--- src/rtl/cypher_stream_pkg.sv ---
// cypher_stream_pkg: shared types and defaults for the cypher stream bridge.
// Latency: n/a (types, constants and a helper function only).
// Backpressure: n/a.
// Holds the session FSM state enum, the 9-bit byte count type, the FIFO_DEPTH and
// FILL_BYTE defaults, and the length-byte decoder (a length byte of 0 means 256).
package cypher_stream_pkg;

    localparam int         FIFO_DEPTH_DEF = 16;
    localparam logic [7:0] FILL_BYTE_DEF  = 8'h00;

    typedef enum logic [1:0] {
        ST_IDLE   = 2'd0,
        ST_LEN    = 2'd1,
        ST_STREAM = 2'd2,
        ST_DRAIN  = 2'd3
    } state_t;

    // Nine bits so that a full 256-byte session can be counted.
    typedef logic [8:0] cnt_t;

    function automatic cnt_t len_decode(input logic [7:0] len_byte);
        return (len_byte == 8'h00) ? 9'd256 : {1'b0, len_byte};
    endfunction

endpackage

--- src/rtl/byte_fifo.sv ---
// byte_fifo: show-ahead byte FIFO with synchronous flush.
// Latency: a pushed byte is visible on head_dat the cycle after the push.
// Backpressure: a push while full succeeds only together with a pop; a pop while empty is ignored.
// Ports: i_Clk, i_Rst_L (sync, active-low), flush, push/push_dat, pop, head_dat, full, empty.
// DEPTH must be a power of two so the pointers wrap naturally.
module byte_fifo #(
    parameter int DEPTH = 16
) (
    input  logic       i_Clk,
    input  logic       i_Rst_L,
    input  logic       flush,
    input  logic       push,
    input  logic [7:0] push_dat,
    input  logic       pop,
    output logic [7:0] head_dat,
    output logic       full,
    output logic       empty
);

    localparam int AW = (DEPTH > 1) ? $clog2(DEPTH) : 1;
    localparam int CW = AW + 1;

    logic [7:0]    mem [DEPTH];
    logic [AW-1:0] wr_ptr;
    logic [AW-1:0] rd_ptr;
    logic [CW-1:0] count;
    logic          do_push;
    logic          do_pop;

    assign empty    = (count == '0);
    assign full     = (count == CW'(DEPTH));
    // A pop on an empty FIFO is dropped, so a simultaneous push/pop there is a push only.
    assign do_pop   = pop && !empty;
    // A pop frees the slot this push needs, so push+pop on a full FIFO both succeed.
    assign do_push  = push && (!full || do_pop);
    assign head_dat = mem[rd_ptr];

    always_ff @(posedge i_Clk) begin
        if (!i_Rst_L || flush) begin
            wr_ptr <= '0;
            rd_ptr <= '0;
            count  <= '0;
        end else begin
            if (do_push) wr_ptr <= wr_ptr + AW'(1);
            if (do_pop)  rd_ptr <= rd_ptr + AW'(1);
            case ({do_push, do_pop})
                2'b10:   count <= count + CW'(1);
                2'b01:   count <= count - CW'(1);
                default: ;
            endcase
        end
    end

    // Storage needs no reset: the pointers define what is valid.
    always_ff @(posedge i_Clk) begin
        if (do_push) mem[wr_ptr] <= push_dat;
    end

endmodule

--- src/rtl/cypher_stream_bridge.sv ---
// cypher_stream_bridge: SPI byte stream <-> cipher core bridge for one length-prefixed session.
// Latency: RX byte on io_plaintext 1 cycle after i_RX_DV; o_TX_DV 1 cycle after i_TX_Req.
// Backpressure: plaintext FIFO drops RX bytes when full; io_cypher_ready low when cyphertext FIFO full.
// Ports: i_Clk, i_Rst_L (sync, active-low), i_Start, i_RX_DV/i_RX_Byte, i_TX_Req,
//        o_TX_DV/o_TX_Byte, io_plaintext/io_plain_valid/io_plain_ready,
//        io_cyphertext/io_cypher_valid/io_cypher_ready, o_Busy, o_Done.
// Optional macro CYPHER_STREAM_BRIDGE_ERR_EN adds sticky o_Overflow / o_Underflow flags.
module cypher_stream_bridge
    import cypher_stream_pkg::*;
#(
    parameter int         FIFO_DEPTH = FIFO_DEPTH_DEF,
    parameter logic [7:0] FILL_BYTE  = FILL_BYTE_DEF
) (
    input  logic       i_Clk,
    input  logic       i_Rst_L,
    input  logic       i_Start,
    input  logic       i_RX_DV,
    input  logic [7:0] i_RX_Byte,
    input  logic       i_TX_Req,
    output logic       o_TX_DV,
    output logic [7:0] o_TX_Byte,
    output logic [7:0] io_plaintext,
    output logic       io_plain_valid,
    input  logic       io_plain_ready,
    input  logic [7:0] io_cyphertext,
    input  logic       io_cypher_valid,
    output logic       io_cypher_ready,
    output logic       o_Busy,
    output logic       o_Done
`ifdef CYPHER_STREAM_BRIDGE_ERR_EN
    ,
    output logic       o_Overflow,
    output logic       o_Underflow
`endif
);

    state_t state;
    state_t state_nxt;
    cnt_t   len_q;
    cnt_t   rx_cnt;
    cnt_t   tx_cnt;

    logic       p_push, p_pop, p_full, p_empty;
    logic [7:0] p_head;
    logic       c_push, c_pop, c_full, c_empty;
    logic [7:0] c_head;

    logic in_stream;
    logic in_xfer;
    logic rx_take;
    logic tx_serve;

    assign in_stream = (state == ST_STREAM);
    assign in_xfer   = (state == ST_STREAM) || (state == ST_DRAIN);

    // RX bytes only matter in STREAM and only until N have been accepted.
    assign rx_take  = i_RX_DV && in_stream && (rx_cnt != len_q) && !i_Start;
    assign p_pop    = !p_empty && io_plain_ready;
    assign p_push   = rx_take && (!p_full || p_pop);

    assign c_push   = io_cypher_valid && io_cypher_ready;
    assign tx_serve = i_TX_Req && in_xfer && !c_empty;
    assign c_pop    = tx_serve;

    assign io_plain_valid = !p_empty;
    assign io_plaintext   = p_head;

    byte_fifo #(.DEPTH(FIFO_DEPTH)) u_plain_fifo (
        .i_Clk    (i_Clk),
        .i_Rst_L  (i_Rst_L),
        .flush    (i_Start),
        .push     (p_push),
        .push_dat (i_RX_Byte),
        .pop      (p_pop),
        .head_dat (p_head),
        .full     (p_full),
        .empty    (p_empty)
    );

    byte_fifo #(.DEPTH(FIFO_DEPTH)) u_cypher_fifo (
        .i_Clk    (i_Clk),
        .i_Rst_L  (i_Rst_L),
        .flush    (i_Start),
        .push     (c_push),
        .push_dat (io_cyphertext),
        .pop      (c_pop),
        .head_dat (c_head),
        .full     (c_full),
        .empty    (c_empty)
    );

    // FSM: state register.
    always_ff @(posedge i_Clk) begin
        if (!i_Rst_L) state <= ST_IDLE;
        else          state <= state_nxt;
    end

    // FSM: next state. i_Start from any state opens (or restarts) a session.
    always_comb begin
        state_nxt = state;
        if (i_Start) begin
            state_nxt = ST_LEN;
        end else begin
            case (state)
                ST_IDLE:   state_nxt = ST_IDLE;
                ST_LEN:    if (i_RX_DV) state_nxt = ST_STREAM;
                ST_STREAM: if (rx_cnt == len_q) state_nxt = ST_DRAIN;
                ST_DRAIN:  if (tx_cnt == len_q) state_nxt = ST_IDLE;
                default:   state_nxt = ST_IDLE;
            endcase
        end
    end

    // FSM: outputs. Done is suppressed when the same cycle aborts or resets the session.
    always_comb begin
        o_Busy          = (state != ST_IDLE);
        o_Done          = (state == ST_DRAIN) && (tx_cnt == len_q) && !i_Start && i_Rst_L;
        io_cypher_ready = in_xfer && !c_full;
    end

    // Session counters and the TX byte register.
    always_ff @(posedge i_Clk) begin
        if (!i_Rst_L) begin
            len_q     <= '0;
            rx_cnt    <= '0;
            tx_cnt    <= '0;
            o_TX_DV   <= 1'b0;
            o_TX_Byte <= 8'h00;
        end else begin
            o_TX_DV <= i_TX_Req;
            if (i_TX_Req) o_TX_Byte <= tx_serve ? c_head : FILL_BYTE;

            if (i_Start) begin
                len_q  <= '0;
                rx_cnt <= '0;
                tx_cnt <= '0;
            end else begin
                if ((state == ST_LEN) && i_RX_DV) len_q <= len_decode(i_RX_Byte);
                if (p_push) rx_cnt <= rx_cnt + 9'd1;
                // Fill bytes are never counted; real bytes stop counting at N.
                if (tx_serve && (tx_cnt != len_q)) tx_cnt <= tx_cnt + 9'd1;
            end
        end
    end

`ifdef CYPHER_STREAM_BRIDGE_ERR_EN
    logic rx_drop;
    logic tx_starve;

    assign rx_drop   = rx_take && p_full && !p_pop;
    // Fill bytes sent outside a session are expected and do not flag.
    assign tx_starve = i_TX_Req && in_xfer && c_empty;

    always_ff @(posedge i_Clk) begin
        if (!i_Rst_L || i_Start) begin
            o_Overflow  <= 1'b0;
            o_Underflow <= 1'b0;
        end else begin
            if (rx_drop)   o_Overflow  <= 1'b1;
            if (tx_starve) o_Underflow <= 1'b1;
        end
    end
`endif

endmodule

--- config.mk ---
export PLATFORM = ihp-sg13g2
export DESIGN_NAME = cypher_stream_bridge
export DESIGN_NICKNAME = d
export VERILOG_FILES = /design/src/rtl/cypher_stream_pkg.sv /design/src/rtl/byte_fifo.sv /design/src/rtl/cypher_stream_bridge.sv
export SDC_FILE = /design/constraint.sdc
export NUM_CORES = 1
export LEC_CHECK = 0
export ABC_AREA = 1
export BUFFER_PORTS_ARGS = -buffer_cell sg13g2_buf_4
export CAP_MARGIN = 20
export CORE_UTILIZATION = 50
export DETAILED_ROUTE_END_ITERATION = 7
export HOLD_SLACK_MARGIN = 0.1
export PLACE_DENSITY = 0.79
export RECOVER_POWER = 25
export SYNTH_ARGS = -nofsm -noshare
export SYNTH_HDL_FRONTEND = slang
export SYNTH_HIERARCHICAL = 1
export SYNTH_SLANG_ARGS = --single-unit
--- constraint.sdc ---
create_clock -name i_Clk -period 2.4 [get_ports i_Clk]
set_input_delay 0.48 -clock i_Clk [delete_from_list [all_inputs] [get_ports i_Clk]]
set_output_delay 0.48 -clock i_Clk [all_outputs]
set_load 0.005 [all_outputs]
--- ihp-sg13g2_excerpts/config.mk ---
# Excerpt of ihp-sg13g2/config.mk
# The design's config.mk overrides what is set with ?=.
export DONT_USE_CELLS += \
sg13g2_lgcp_1 \
sg13g2_sighold \
sg13g2_slgcp_1 \
sg13g2_dfrbp_2
export IO_PLACER_V ?= Metal2
export IO_PLACER_H ?= Metal3
export MIN_ROUTING_LAYER    ?= Metal2
export MAX_ROUTING_LAYER    ?= Metal5
--- ihp-sg13g2_excerpts/tech.lef ---
# Excerpt of ihp-sg13g2/lef/sg13g2_tech.lef
LAYER Metal1
  TYPE ROUTING ;
  DIRECTION HORIZONTAL ;
  PITCH 0.42 ;
  WIDTH 0.16 ;
END Metal1
LAYER Metal2
  TYPE ROUTING ;
  DIRECTION VERTICAL ;
  PITCH 0.48 ;
  WIDTH 0.20 ;
END Metal2
LAYER Metal3
  TYPE ROUTING ;
  DIRECTION HORIZONTAL ;
  PITCH 0.42 ;
  WIDTH 0.20 ;
END Metal3
LAYER Metal4
  TYPE ROUTING ;
  DIRECTION VERTICAL ;
  PITCH 0.48 ;
  WIDTH 0.20 ;
END Metal4
LAYER Metal5
  TYPE ROUTING ;
  DIRECTION HORIZONTAL ;
  PITCH 0.42 ;
  WIDTH 0.20 ;
END Metal5
# Excerpt of ihp-sg13g2/lef/sg13g2_stdcell.lef
SITE CoreSite
  CLASS CORE ;
  SIZE 0.48 BY 3.78 ;
END CoreSite
--- ihp-sg13g2_excerpts/setRC.tcl ---
# Excerpt of ihp-sg13g2/setRC.tcl
# kohm/um and pF/um, for estimates until the routed wires are extracted.
set_layer_rc -layer Metal2 -resistance 2.53519E-03 -capacitance 1.69121E-04
set_layer_rc -layer Metal3 -resistance 1.54329E-03 -capacitance 1.82832E-04
set_layer_rc -layer Metal4 -resistance 6.31424E-04 -capacitance 1.66454E-04
set_layer_rc -layer Metal5 -resistance 6.84051E-04 -capacitance 8.57431E-05
set_wire_rc -signal -resistance 2.07259E-03 -capacitance 1.73072E-04
set_wire_rc -clock -resistance 2.48603E-03 -capacitance 1.44812E-04
--- ihp-sg13g2_excerpts/cells.lib ---
/* Parts of the Liberty data used for synthesis and timing (excerpt, values as in the source). It
   holds, for a selection of cell families, the type with the most total area after synthesis of run
   1. It also covers part of the worst setup path after layout of run 1. Some of that path's arcs
   have their delay table, with only the index points near the path's slews and loads. Where several
   tables fit an arc's edges, the slowest sets its delay; tables that set no delay on this path are
   left out. Further tables are examples, with their first few index points only. Other cells,
   attributes and tables are omitted. */
/* ihp-sg13g2/lib/sg13g2_stdcell_typ_1p20V_25C.lib */
library (sg13g2_stdcell_typ_1p20V_25C) {
  delay_model : table_lookup;
  capacitive_load_unit (1,pf);
  leakage_power_unit : "1pW";
  time_unit : "1ns";
  voltage_unit : "1V";
  input_threshold_pct_fall : 50;
  input_threshold_pct_rise : 50;
  nom_temperature : 25;
  nom_voltage : 1.2;
  output_threshold_pct_fall : 50;
  output_threshold_pct_rise : 50;
  slew_lower_threshold_pct_fall : 20;
  slew_lower_threshold_pct_rise : 20;
  slew_upper_threshold_pct_fall : 80;
  slew_upper_threshold_pct_rise : 80;
  operating_conditions (sg13g2_stdcell_typ_1p20V_25C) {
    process : 1;
    temperature : 25;
    voltage : 1.2;
  }
  lu_table_template (TIMING_DELAY_7x7ds1) {
    variable_1 : input_net_transition;
    variable_2 : total_output_net_capacitance;
  }
  power_lut_template (passive_POWER_7x1ds1) {
    variable_1 : input_transition_time;
  }
  cell (sg13g2_a21oi_1) {
    area : 9.072;
    cell_leakage_power : 114.477;
    pin (Y) {
      direction : "output";
      function : "!((A1*A2)+B1)";
      max_capacitance : 0.3;
      timing () {
        related_pin : "B1";
        timing_sense : negative_unate;
        timing_type : combinational;
        when : "(A1 * !A2)";
        cell_fall (TIMING_DELAY_7x7ds1) {
          index_1 ("0.0186, 0.0966");
          index_2 ("0.001, 0.0234, 0.039");
          values ( \
            "0.0222611, 0.0743531, 0.10908", \
            "0.0440485, 0.120523, 0.158282" \
          );
        }
      }
    }
    pin (A1) {
      direction : "input";
      capacitance : 0.00301392;
    }
    pin (A2) {
      direction : "input";
      capacitance : 0.00304949;
    }
    pin (B1) {
      direction : "input";
      capacitance : 0.00287829;
    }
  }
  cell (sg13g2_buf_1) {
    area : 7.2576;
    pin (X) {
      direction : "output";
      function : "A";
      max_capacitance : 0.3;
      timing () {
        related_pin : "A";
        timing_sense : positive_unate;
        timing_type : combinational;
        cell_rise (TIMING_DELAY_7x7ds1) {
          index_1 ("0.0186, 0.0966");
          index_2 ("0.039, 0.0648");
          values ( \
            "0.158891, 0.230819", \
            "0.192875, 0.26469" \
          );
        }
      }
    }
    pin (A) {
      direction : "input";
      capacitance : 0.00226339;
    }
  }
  cell (sg13g2_dfrbpq_1) {
    area : 48.9888;
    cell_leakage_power : 510.516;
    pin (Q) {
      direction : "output";
      function : "IQ";
      max_capacitance : 0.3;
      timing () {
        related_pin : "CLK";
        timing_sense : non_unate;
        timing_type : rising_edge;
        cell_rise (TIMING_DELAY_7x7ds1) {
          index_1 ("0.0186, 0.0966, 0.174");
          index_2 ("0.0234, 0.039, 0.0648");
          values ( \
            "0.221556, 0.264872, 0.336742", \
            "0.259702, 0.303134, 0.374646", \
            "0.28525, 0.328671, 0.400172" \
          );
        }
      }
    }
    pin (CLK) {
      direction : "input";
      capacitance : 0.00276968;
      internal_power () {
        rise_power (passive_POWER_7x1ds1) {
          index_1 ("0.0186, 0.0966");
          values ( \
            "0.0110468, 0.0106605" \
          );
        }
      }
    }
    pin (D) {
      direction : "input";
      capacitance : 0.00141962;
    }
    pin (RESET_B) {
      direction : "input";
      capacitance : 0.00508666;
    }
    ff (IQ,IQN) {
      clear : "RESET_B'";
      clocked_on : "CLK";
      next_state : "D";
    }
  }
  cell (sg13g2_inv_1) {
    area : 5.4432;
    cell_leakage_power : 63.0032;
    pin (Y) {
      direction : "output";
      function : "!(A)";
      max_capacitance : 0.3;
    }
    pin (A) {
      direction : "input";
      capacitance : 0.00286745;
    }
  }
  cell (sg13g2_nand2_1) {
    area : 7.2576;
    cell_leakage_power : 81.2456;
    pin (Y) {
      direction : "output";
      function : "!(A*B)";
      max_capacitance : 0.3;
    }
    pin (A) {
      direction : "input";
      capacitance : 0.00288593;
    }
    pin (B) {
      direction : "input";
      capacitance : 0.00297812;
    }
  }
  cell (sg13g2_nand3_1) {
    area : 9.072;
    pin (Y) {
      direction : "output";
      function : "!(A*B*C)";
      max_capacitance : 0.3;
      timing () {
        related_pin : "B";
        timing_sense : negative_unate;
        timing_type : combinational;
        cell_rise (TIMING_DELAY_7x7ds1) {
          index_1 ("0.0966, 0.174");
          index_2 ("0.001, 0.0234");
          values ( \
            "0.057047, 0.136423", \
            "0.0721303, 0.171405" \
          );
        }
      }
    }
    pin (A) {
      direction : "input";
      capacitance : 0.00287977;
    }
    pin (B) {
      direction : "input";
      capacitance : 0.00300949;
    }
    pin (C) {
      direction : "input";
      capacitance : 0.00297917;
    }
  }
  cell (sg13g2_o21ai_1) {
    area : 9.072;
    cell_leakage_power : 126.64;
    pin (Y) {
      direction : "output";
      function : "!((A1+A2)*B1)";
      max_capacitance : 0.3;
      timing () {
        related_pin : "B1";
        timing_sense : negative_unate;
        timing_type : combinational;
        when : "(!A1 * A2)";
        cell_rise (TIMING_DELAY_7x7ds1) {
          index_1 ("0.0186, 0.0966");
          index_2 ("0.001, 0.0234");
          values ( \
            "0.0262113, 0.103863", \
            "0.049992, 0.147256" \
          );
        }
      }
    }
    pin (A1) {
      direction : "input";
      capacitance : 0.00337155;
    }
    pin (A2) {
      direction : "input";
      capacitance : 0.0033406;
    }
    pin (B1) {
      direction : "input";
      capacitance : 0.00320963;
    }
  }
}
# The excerpt's cells in the synthesized netlist of run 1
# synth_cell_usage
cell_type,count,total_area_um2
dfrbpq_1,328,16068.3
o21ai_1,370,3356.6
nand2_1,380,2757.9
a21oi_1,141,1279.2
nand3_1,140,1270.1
inv_1,174,947.1
buf_1,68,493.5
other types (23),316,3279.9
all cells,1917,29452.6

# Slew, load and delay along the final worst setup path of run 1
# Extracted parasitics: loads include the wires, and delays are computed at the effective capacitance, not at the whole load.
# layout_launch
path_kind,register -> output
launch_clk_at_ns,0.3132
# layout_arcs
cell_type,pins,edges,wire_delay_in_ns,input_slew_ns,load_pF,cell_delay_ns
dfrbpq_1,CLK -> Q,rise -> rise,0.0000,0.0255,0.0453,0.2846
buf_2,A -> X,rise -> rise,0.0012,0.1884,0.0395,0.1821
buf_1,A -> X,rise -> rise,0.0006,0.0920,0.0394,0.1915
buf_2,A -> X,rise -> rise,0.0005,0.1659,0.0411,0.1778
a21oi_1,B1 -> Y,rise -> fall,0.0016,0.0948,0.0059,0.0602
o21ai_1,B1 -> Y,fall -> rise,0.0000,0.0660,0.0069,0.0641
nand3_1,B -> Y,rise -> fall,0.0001,0.1061,0.0117,0.1507
nand3_1,B -> Y,fall -> rise,0.0002,0.1255,0.0111,0.1016
nand2_1,A -> Y,rise -> fall,0.0002,0.0815,0.0060,0.0729
buf_4,A -> X,fall -> fall,0.0001,0.0549,0.0107,0.0866
# layout_capture
arrival_time_ns,1.6900
required_time_ns,1.9200
path_slack_ns,0.2300

==> results summary, run 1 <==
The first detailed-routing pass took 4 iterations. Yosys instantiated no cell more often than nand2_1. The worst register-to-register path begins at u_plain_fifo/count[0]. The final hold slack came out at 0.279 ns.

Wires add up to 55.9 mm. The worst-case clock buffer depth came out at 3. The commonest cells after synthesis are nand2_1, o21ai_1, dfrbpq_1, inv_1, a21oi_1. The signed area change from the synthesized netlist to the final layout is 19.0%. The count of yosys warnings during synthesis came out at 5. The worst setup path is captured at an output pin. Of all cell types, the one taking the most synthesized area is dfrbpq_1. The total negative setup slack is 0 ns. The worst reg2reg path depth came out at 16. At the placement stage, the worst setup path has a slack of roughly 0.2 ns. The flow inserted 0 tap cells. In the routed layout, each cell is associated on average with a via count of roughly 5.7. The initial antenna violation count came out at 0. At the pin with the least slew margin, the transition time is 0.365 ns.

The cell with the largest stage delay on the worst path is dfrbpq_1. The clock net sink count is 328. The overall via count from detail_route is roughly 14000. The tree is rooted in a buf_8. The run finished with clean final reports. The number of max-fanout violations in the final report is 0. The Metal4 global-route usage is 0.212%. The family of cells with the greatest summed delay on the critical path is buffers and inverters. The most instantiated flip-flop cell in the synthesis netlist is dfrbpq_1. The number of buffers created by CTS is 50. The first global-routing pass estimated around 89 mm of wire. By area the synthesized netlist is led by dfrbpq_1, o21ai_1, nand2_1. After synthesis, the netlist uses 30 different library cells. Traced cell by cell, the critical path runs through buf_2, buf_1, buf_2, a21oi_1, o21ai_1, nand3_1, nand3_1, nand2_1, buf_4. The part of the cycle the worst path needs came out at 90.4%. The weighted congestion reported at the end of routability-driven placement is around 0.46. At the worst endpoint, the required time is 1.92 ns. Setup repair after global routing left no endpoint under its margin. The non-filler instance count after layout is 2410. Global routing consumed, on the Metal3 layer, 14.5% of the routing resources. The post-synthesis instance area came out at a little under 30000 sq um. The via count of the first global-routing pass came to 13800.

After layout, the design draws a total of about 13 mW. The die height is 278 microns. Data on the critical path arrives at its endpoint at 1.69 ns. The post-route worst setup slack is approximately 0.23 ns.

The count of routing violations after the opening detailed-route iteration came out at 837. The number of primary I/O pins came out at between 40 and 50. The final layout net count came out at 2428. The core area came out at 57700 sq um. The number of buffers inserted by hold repair at cts is 0. For this run, global-route usage on Metal2 was measured as between 20% and 30%. The largest net degree at the start of global routing came out at 9. In this run the most critical hold path is launched from u_plain_fifo/rd_ptr[3].

The fraction of final layout cells with drive strength greater than 1 came out at 6.14%. After layout, the minimum clock period comes to approximately 2.2 ns. The hold violation total from the final report is 0. Dividing the synthesized area by the synthesized cell count gives 15.4 sq um. The synthesized netlist cell count came out at 1917. The number of slew-limit violations in the final report was 0.

The total DRC errors in the routed layout is 0. The average wire length per cell after detail routing is 23.2 microns. For this run, the slowest stage of the critical path takes 0.28 ns. The min-delay analysis places its worst path in the category register to register. The number of diodes is 0. The number of placed instances, taps included, is around 2400. The die footprint is 77100 sq um. TritonCTS built the clock tree.

The later pin in the worst-skew pair is clocked with a latency of 0.32 ns. The highest achievable clock rate came out at around 460 MHz. The final number of setup-violating endpoints came out at 0. Once the floorplan was initialized, standard cells occupied 51.0% of the core. The number of placement rows is 63. The number of buffers and inverters on the critical path is 4. The busiest layer in global routing is Metal2. Summed over all cells, the static leakage comes to 1600 nW. Port buffering added 43 buffers. The placed wire-length estimate came out at ~42 mm. The max-cap violation count is 0. The relative slew slack is 85.4%. The number of synthesized register bits came out at 328. The maximum vdd ir drop came out at 0.0296 V. The maximum level of the CTS H-tree is 3. The clock transition at the register clock pins on the worst setup and hold paths after CTS came out at ~0.030 ns. The cell count of the worst hold path came out at 1. Of the synthesized area, sequential elements account for 54.6%. Across the routed clock network, the largest skew measured is 0.0105 ns. The count of antenna-violating nets left after detailed routing is 0. The terminus of the critical flop-to-flop path is u_plain_fifo/mem[3][0]. The power per cell area is 360 nW/um^2. By startpoint and endpoint, the worst setup path is classified as register to output pin.

Global routing consumed, over all layers together, 9.51% of the routing resources. Of all nets on the critical path, the largest fanout is 8. The register-to-register path setup slack is about 0.27 ns. The global-route congestion overflow total came out at 0. The worst setup path is launched from a register. The width of the die is 278 microns. The fraction of post-synthesis cell area in the top cell type by area came out at 54.6%.
[placed cells by master (no fill, tap or decap)]
master / instances
xor2_1: 6
nor4_1: 3
buf_4: 30
nor2b_1: 16
a22oi_1: 14
inv_2: 2
a21oi_2: 2
nor2_1: 61
nor2_2: 8
dfrbpq_1: 328
buf_2: 4
buf_16: 48
buf_1: 173
inv_8: 1
buf_8: 10
nand2_1: 391
nor3_2: 6
xnor2_1: 19
nand4_1: 12
o21ai_1: 370
nand3_1: 140
and3_1: 2
nor2b_2: 4
nor3_1: 19
dlygate4sd2_1: 11
nand2b_1: 42
a21oi_1: 141
nand2_2: 33
tiehi: 328
inv_1: 177
and2_1: 9
[logic make-up after synthesis]
| logic type | after synthesis | share of synthesized area, % |
|---|---|---|
| other | 3 | 0.0739 |
| AOI/OAI and AO/OA | 527 | 16.4 |
| xor gates and xnor gates | 25 | 1.23 |
| DFF | 328 | 54.6 |
| buffers and inverters | 288 | 6.73 |
| and+or+nand+nor | 746 | 21.1 |
[worst register-to-register path, stage delays in order, from the launching register on]
cell and delay (ns):
dfrbpq_1 0.23, nor2_1 0.10, nand3_1 0.09, inv_1 0.08, nor2b_1 0.17, nor2b_1 0.08
nor3_2 0.09, inv_1 0.06, nor3_2 0.20, nand2_2 0.16, inv_2 0.06, nand2_2 0.09
nor2_2 0.10, buf_8 0.10, nand2_2 0.07, buf_1 0.17, o21ai_1 0.12
[report_power, final]
| group | internal [mW] | total (mW) | switching, mW |
|---|---|---|---|
| Sequential | 7.46 | 7.48 | 0.0211 |
| Clock | 3.16 | 4.79 | 1.62 |
| Combinational | 0.0964 | 0.335 | 0.238 |
[registers in the layout, indices dropped and copies added (netlist names), named ones only]
register,flops
len_q,9
o_TX_Byte,8
o_TX_DV,1
rx_cnt,9
state,2
tx_cnt,9
u_cypher_fifo/count,5
u_cypher_fifo/mem,128
u_cypher_fifo/rd_ptr,4
u_cypher_fifo/wr_ptr,4
u_plain_fifo/count,5
u_plain_fifo/mem,128
u_plain_fifo/rd_ptr,4
u_plain_fifo/wr_ptr,4
[timing repair]
item	4_1_cts	5_1_grt
setup buffers	0	2
gates resized for setup	0	2
endpoints found under the setup margin	0	6
[final cells by class]
cell class / instances / area (sq um)
fillers: 3023 / 22700
flip-flops and latches: 328 / 16100
multi-input cells: 1298 / 11300
clock buffers: 57 / 2390
tie cells: 328 / 2380
repair buffers: 219 / 1910
inverters: 180 / 996
[worst max-delay path by stage]
stage | cells past startpoint | from | to
finish | 9 | register | io_plaintext[7]
global route | 15 | u_plain_fifo/count[0] | u_plain_fifo/mem[1][4]
CTS | 9 | register | io_plaintext[7]
detailed placement | 13 | io_plain_ready | u_plain_fifo/mem[3][0]
global placement | 13 | io_plain_ready | u_plain_fifo/mem[3][6]
floorplan | 12 | io_plain_ready | u_plain_fifo/mem[11][0]
[per-stage QoR]
| stage | utilization [%] | area [sq um] |
|---|---|---|
| 6_report | 60.7 | 35000 |
| 5_1_grt | 60.7 | 35000 |
| 4_1_cts | 60.8 | 35100 |
| 3_5_place_dp | 56.7 | 32700 |
| 3_3_place_gp | 56.7 | 32700 |
| 2_1_floorplan | - | 31800 |
[per-layer routing]
metal / up-vias / routed length, microns
Metal5: - / 0
Metal4: 0 / 2330
Metal3: 376 / 23400
Metal2: 6154 / 30200
Metal1: 7232 / -
(Power assumes the default switching activity.)
==> run 2, diff against run 1 <==
clock period = 2.45 ns   (was 2.4 ns; I/O delays follow)
==> run 2 against run 1 <==
  * Worst hold slack better by 0.0052 ns
  * Non-clock buffer count fell by 5
  * Via count rose by 1.5%
  * Critical path depth did not move
  * Combinational power decreased by 1%
  * Power decreased by 2.1%
  * Sequential power is 2% lower
  * Routed wire length up 1.5%
  * Setup slack worse by 0.092 ns
  * Sequential share of layout area increased by 0.095 points
==> results summary, run 2 (synthesis results as in run 1) <==
The weighted congestion reported at the end of routability-driven placement is 0.472 (+3.7%). The final hold slack is 0.284 ns (+0.00516 ns). The maximum fanout along the worst path is 8 (unchanged). The static leakage came out at 1610 nW (+0.84%). The number of slew-limit violations in the final report came out at 0 (unchanged). The number of diodes came out at 0 (unchanged). The count of antenna-violating nets left after detailed routing is 0 (unchanged). In the final layout, the registers with the most flip-flops are u_cypher_fifo/mem: 128 flops, u_plain_fifo/mem: 128 flops. The maximum vdd ir drop came out at 0.00940 V (-68%).

The slew at the pin with the worst max-slew slack came out at 0.393 ns (+0.0276 ns). The fraction of final layout cells with drive strength greater than 1 came to 5.95% (-0.20 points). STA classifies the critical path startpoint as a register. The total DRC errors in the routed layout came to 0 (unchanged).

The combinational group share of total power was 2.7% (about the same). The maximum level of the CTS H-tree is 3 (unchanged). Dividing the final minimum period by the clock period gives ~94%. The core area was 57700 sq um (unchanged). The final number of setup-violating endpoints is 0 (unchanged). The latest clock arrival within the worst-skew pair is 0.33 ns (about the same). The width of the die was 278 microns (unchanged). Traced cell by cell, the critical path runs through buf_1, buf_1, buf_1, nand2b_1, nand3_1, nand3_1, nand3_1, nand2_1, buf_4.

The initial core utilization is 51.0% (unchanged). The switching component of the power came out at 1.84 mW (-2.3%). The largest net degree at the start of global routing came to 9 (unchanged). The number of placement rows came out at 63 (unchanged). The die footprint came to 77100 sq um (unchanged). The sequential cell area is 16100 sq um (unchanged). The relative slew slack came out at 84.3% (-1.1 points). The number of buffers inserted by hold repair at cts was 0 (unchanged).

The worst-case clock buffer depth was 3 (unchanged). The total routing resource utilization after global routing came out at 9.64% (+0.13 points). The class of the tightest hold or removal check is register to register. The placed wire-length estimate came out at 42.9 mm (+1.3%).

The number of gates resized after cts is 0 (unchanged). The internal portion of total power came out at 10.5 mW (-2.0%). The worst reg2reg path depth is 15 (-1).

The flow ran to the end, and the final reports show no timing, DRC or antenna violations. The number of max-fanout violations in the final report came out at 0 (unchanged). The detail-routed via count per cell is 5.81 (+1.7%). The cell with the largest stage delay on the worst path is dfrbpq_1. The first-pass GRT wire length was 90.0 mm (+1.3%). The average wire length per cell after detail routing came out at 23.6 microns (+1.7%). The signed area change from the synthesized netlist to the final layout came out at 18.7%. The arrival time reported for the critical path endpoint is 1.82 ns (+0.13 ns). The total area of multi-input combinational cells was 11300 sq um (-0.16%). The switching power share of the total came out at 14.9% (-0.034 points). The overall via count from detail_route came out at 14000 (+1.5%).

The critical register-to-register path startpoint is u_plain_fifo/count[0]. The required time of the worst setup path is 1.96 ns (+0.04 ns). The initial antenna violation count was 0 (unchanged).

The delay of the slowest cell on the worst path came out at 0.29 ns (about the same). The inserted tap cell count is 0 (unchanged). The number of buffers created by CTS is 50 (unchanged). The length of the first detailed-routing pass in iterations came out at 5 (+1). Grouping stages by cell kind, the critical path spends the most delay in buffers and inverters. The max-cap violation count is 0 (unchanged). The total negative setup slack came out at 0 ns (unchanged). The share of power burned in the clock network came out at 38.0% (about the same). The setup fix buffers added after clock tree synthesis came out at 0 (unchanged).

The start point of the worst hold path is u_cypher_fifo/mem[1][2]. The terminus of the critical flop-to-flop path is u_plain_fifo/mem[3][6]. The critical path is of the register to output pin type. The hold violation total from the final report is 0 (unchanged). The count of routing violations after the opening detailed-route iteration is 904 (+8.0%).

The CTS root buffer is buf_8. The total of fill cells in the finished design came out at 2960 (-2.1%). The clock net sink count is 328 (unchanged). The highest achievable clock rate is 433 MHz. The final wirelength came out at 56.7 mm (+1.5%). The share of total power in sequential cells is 59.4% (about the same). The count of input and output buffers came to 43 (unchanged).

The clock transition at the register clock pins on the worst setup and hold paths after CTS is 0.03 ns (about the same). The final layout net count is 2423 (-0.21%). The global-route congestion overflow total is 0 (unchanged).

The register-to-register path setup slack is 0.32 ns (+0.05 ns). The die height is 278 microns (unchanged). The final critical-path required period is 2.31 ns. The worst hold endpoint is u_cypher_fifo/mem[1][2].

The number of primary I/O pins was 44 (unchanged). The cell count of the worst hold path is 2 (+1). The sum of buffers and inverters on the critical path came out at 4 (unchanged).

The power per cell area is 353 nW/um^2 (-1.9%). The worst setup skew after layout was 0.0120 ns (+0.00152 ns). The CTS tree is done.

The library cell used most frequently in the layout, excluding fill and tap cells, is nand2_1. In the layout the commonest cells are nand2_1, o21ai_1, dfrbpq_1, tiehi, inv_1. The worst setup path is captured at an output pin.

Setup repair after global routing left no endpoint under its margin. The via count of the first global-routing pass is 13700 (-0.89%).
run 2: cell count changes in the layout (fill, tap and decap cells not counted):
cell,delta
nor3_1,+2
nand2_1,+2
nor3_2,-2
nand2_2,-2
buf_2,-1
buf_8,-1
nor2b_1,-1
buf_1,-3
nor2b_2,+1
run 2: worst max-delay path by stage:
stage / from / to / slack (ns) / depth (start not counted)
after floorplan: io_plain_ready / u_plain_fifo/mem[11][0] / 0.54 / 12
after global placement: io_plain_ready / u_plain_fifo/mem[13][0] / 0.34 / 14
after detailed placement: io_plain_ready / u_plain_fifo/mem[13][3] / 0.28 / 13
after CTS: register / io_plaintext[0] / 0.18 / 9
after global routing: register / io_plaintext[6] / 0.01 / 9
final: register / io_plaintext[6] / 0.14 / 9
run 2: power by group through the flow:
stage	logic (mW)	clock network [mW]	registers (mW)
final	0.330	4.68	7.32
after global routing	0.370	4.90	7.32
after CTS	0.321	4.72	7.32
after detailed placement	0.319	0	7.38
after global placement	0.315	0	7.38
after floorplan	0.195	0	7.38
run 2: per-layer routing:
metal / track usage [%] / wire length (microns)
Metal2: 24.9 / 30500
Metal3: 14.3 / 23700
Metal4: 0.385 / 2530
Metal5: 0 / 50
run 2: layout make-up:
| cell class | count | area share, % |
|---|---|---|
| clock buffers | 57 | 6.83 |
| inverters | 180 | 2.85 |
| multi-input cells | 1298 | 32.2 |
| flip-flops and latches | 328 | 46.0 |
| tie cells | 328 | 6.81 |
| repair buffers | 214 | 5.31 |
run 2: per-stage QoR:
step | setup slack [ns] | total power, mW | utilization, % | std cells | area [sq um]
3_5_place_dp | 0.280 | 7.70 | 56.7 | 2348 | 32700
4_1_cts | 0.181 | 12.4 | 60.8 | 2405 | 35100
3_3_place_gp | 0.335 | 7.70 | 56.7 | 2348 | 32700
5_1_grt | 0.0144 | 12.6 | 60.6 | 2405 | 35000
2_1_floorplan | 0.539 | 7.57 | - | 2242 | 31800
6_report | 0.138 | 12.3 | 60.6 | 2405 | 35000
run 2: worst register-to-register path: stages, from the launching register on:
cell and delay, ns:
dfrbpq_1 0.23, nor2_1 0.10, nand3_1 0.09, inv_1 0.07, nor2b_1 0.17, nor2b_1 0.07, nor3_1 0.11, inv_1 0.06
nor3_2 0.20, nand2_2 0.15, inv_2 0.06, nand2_2 0.08, nor2_2 0.18, nand2_2 0.13, buf_1 0.17, o21ai_1 0.11
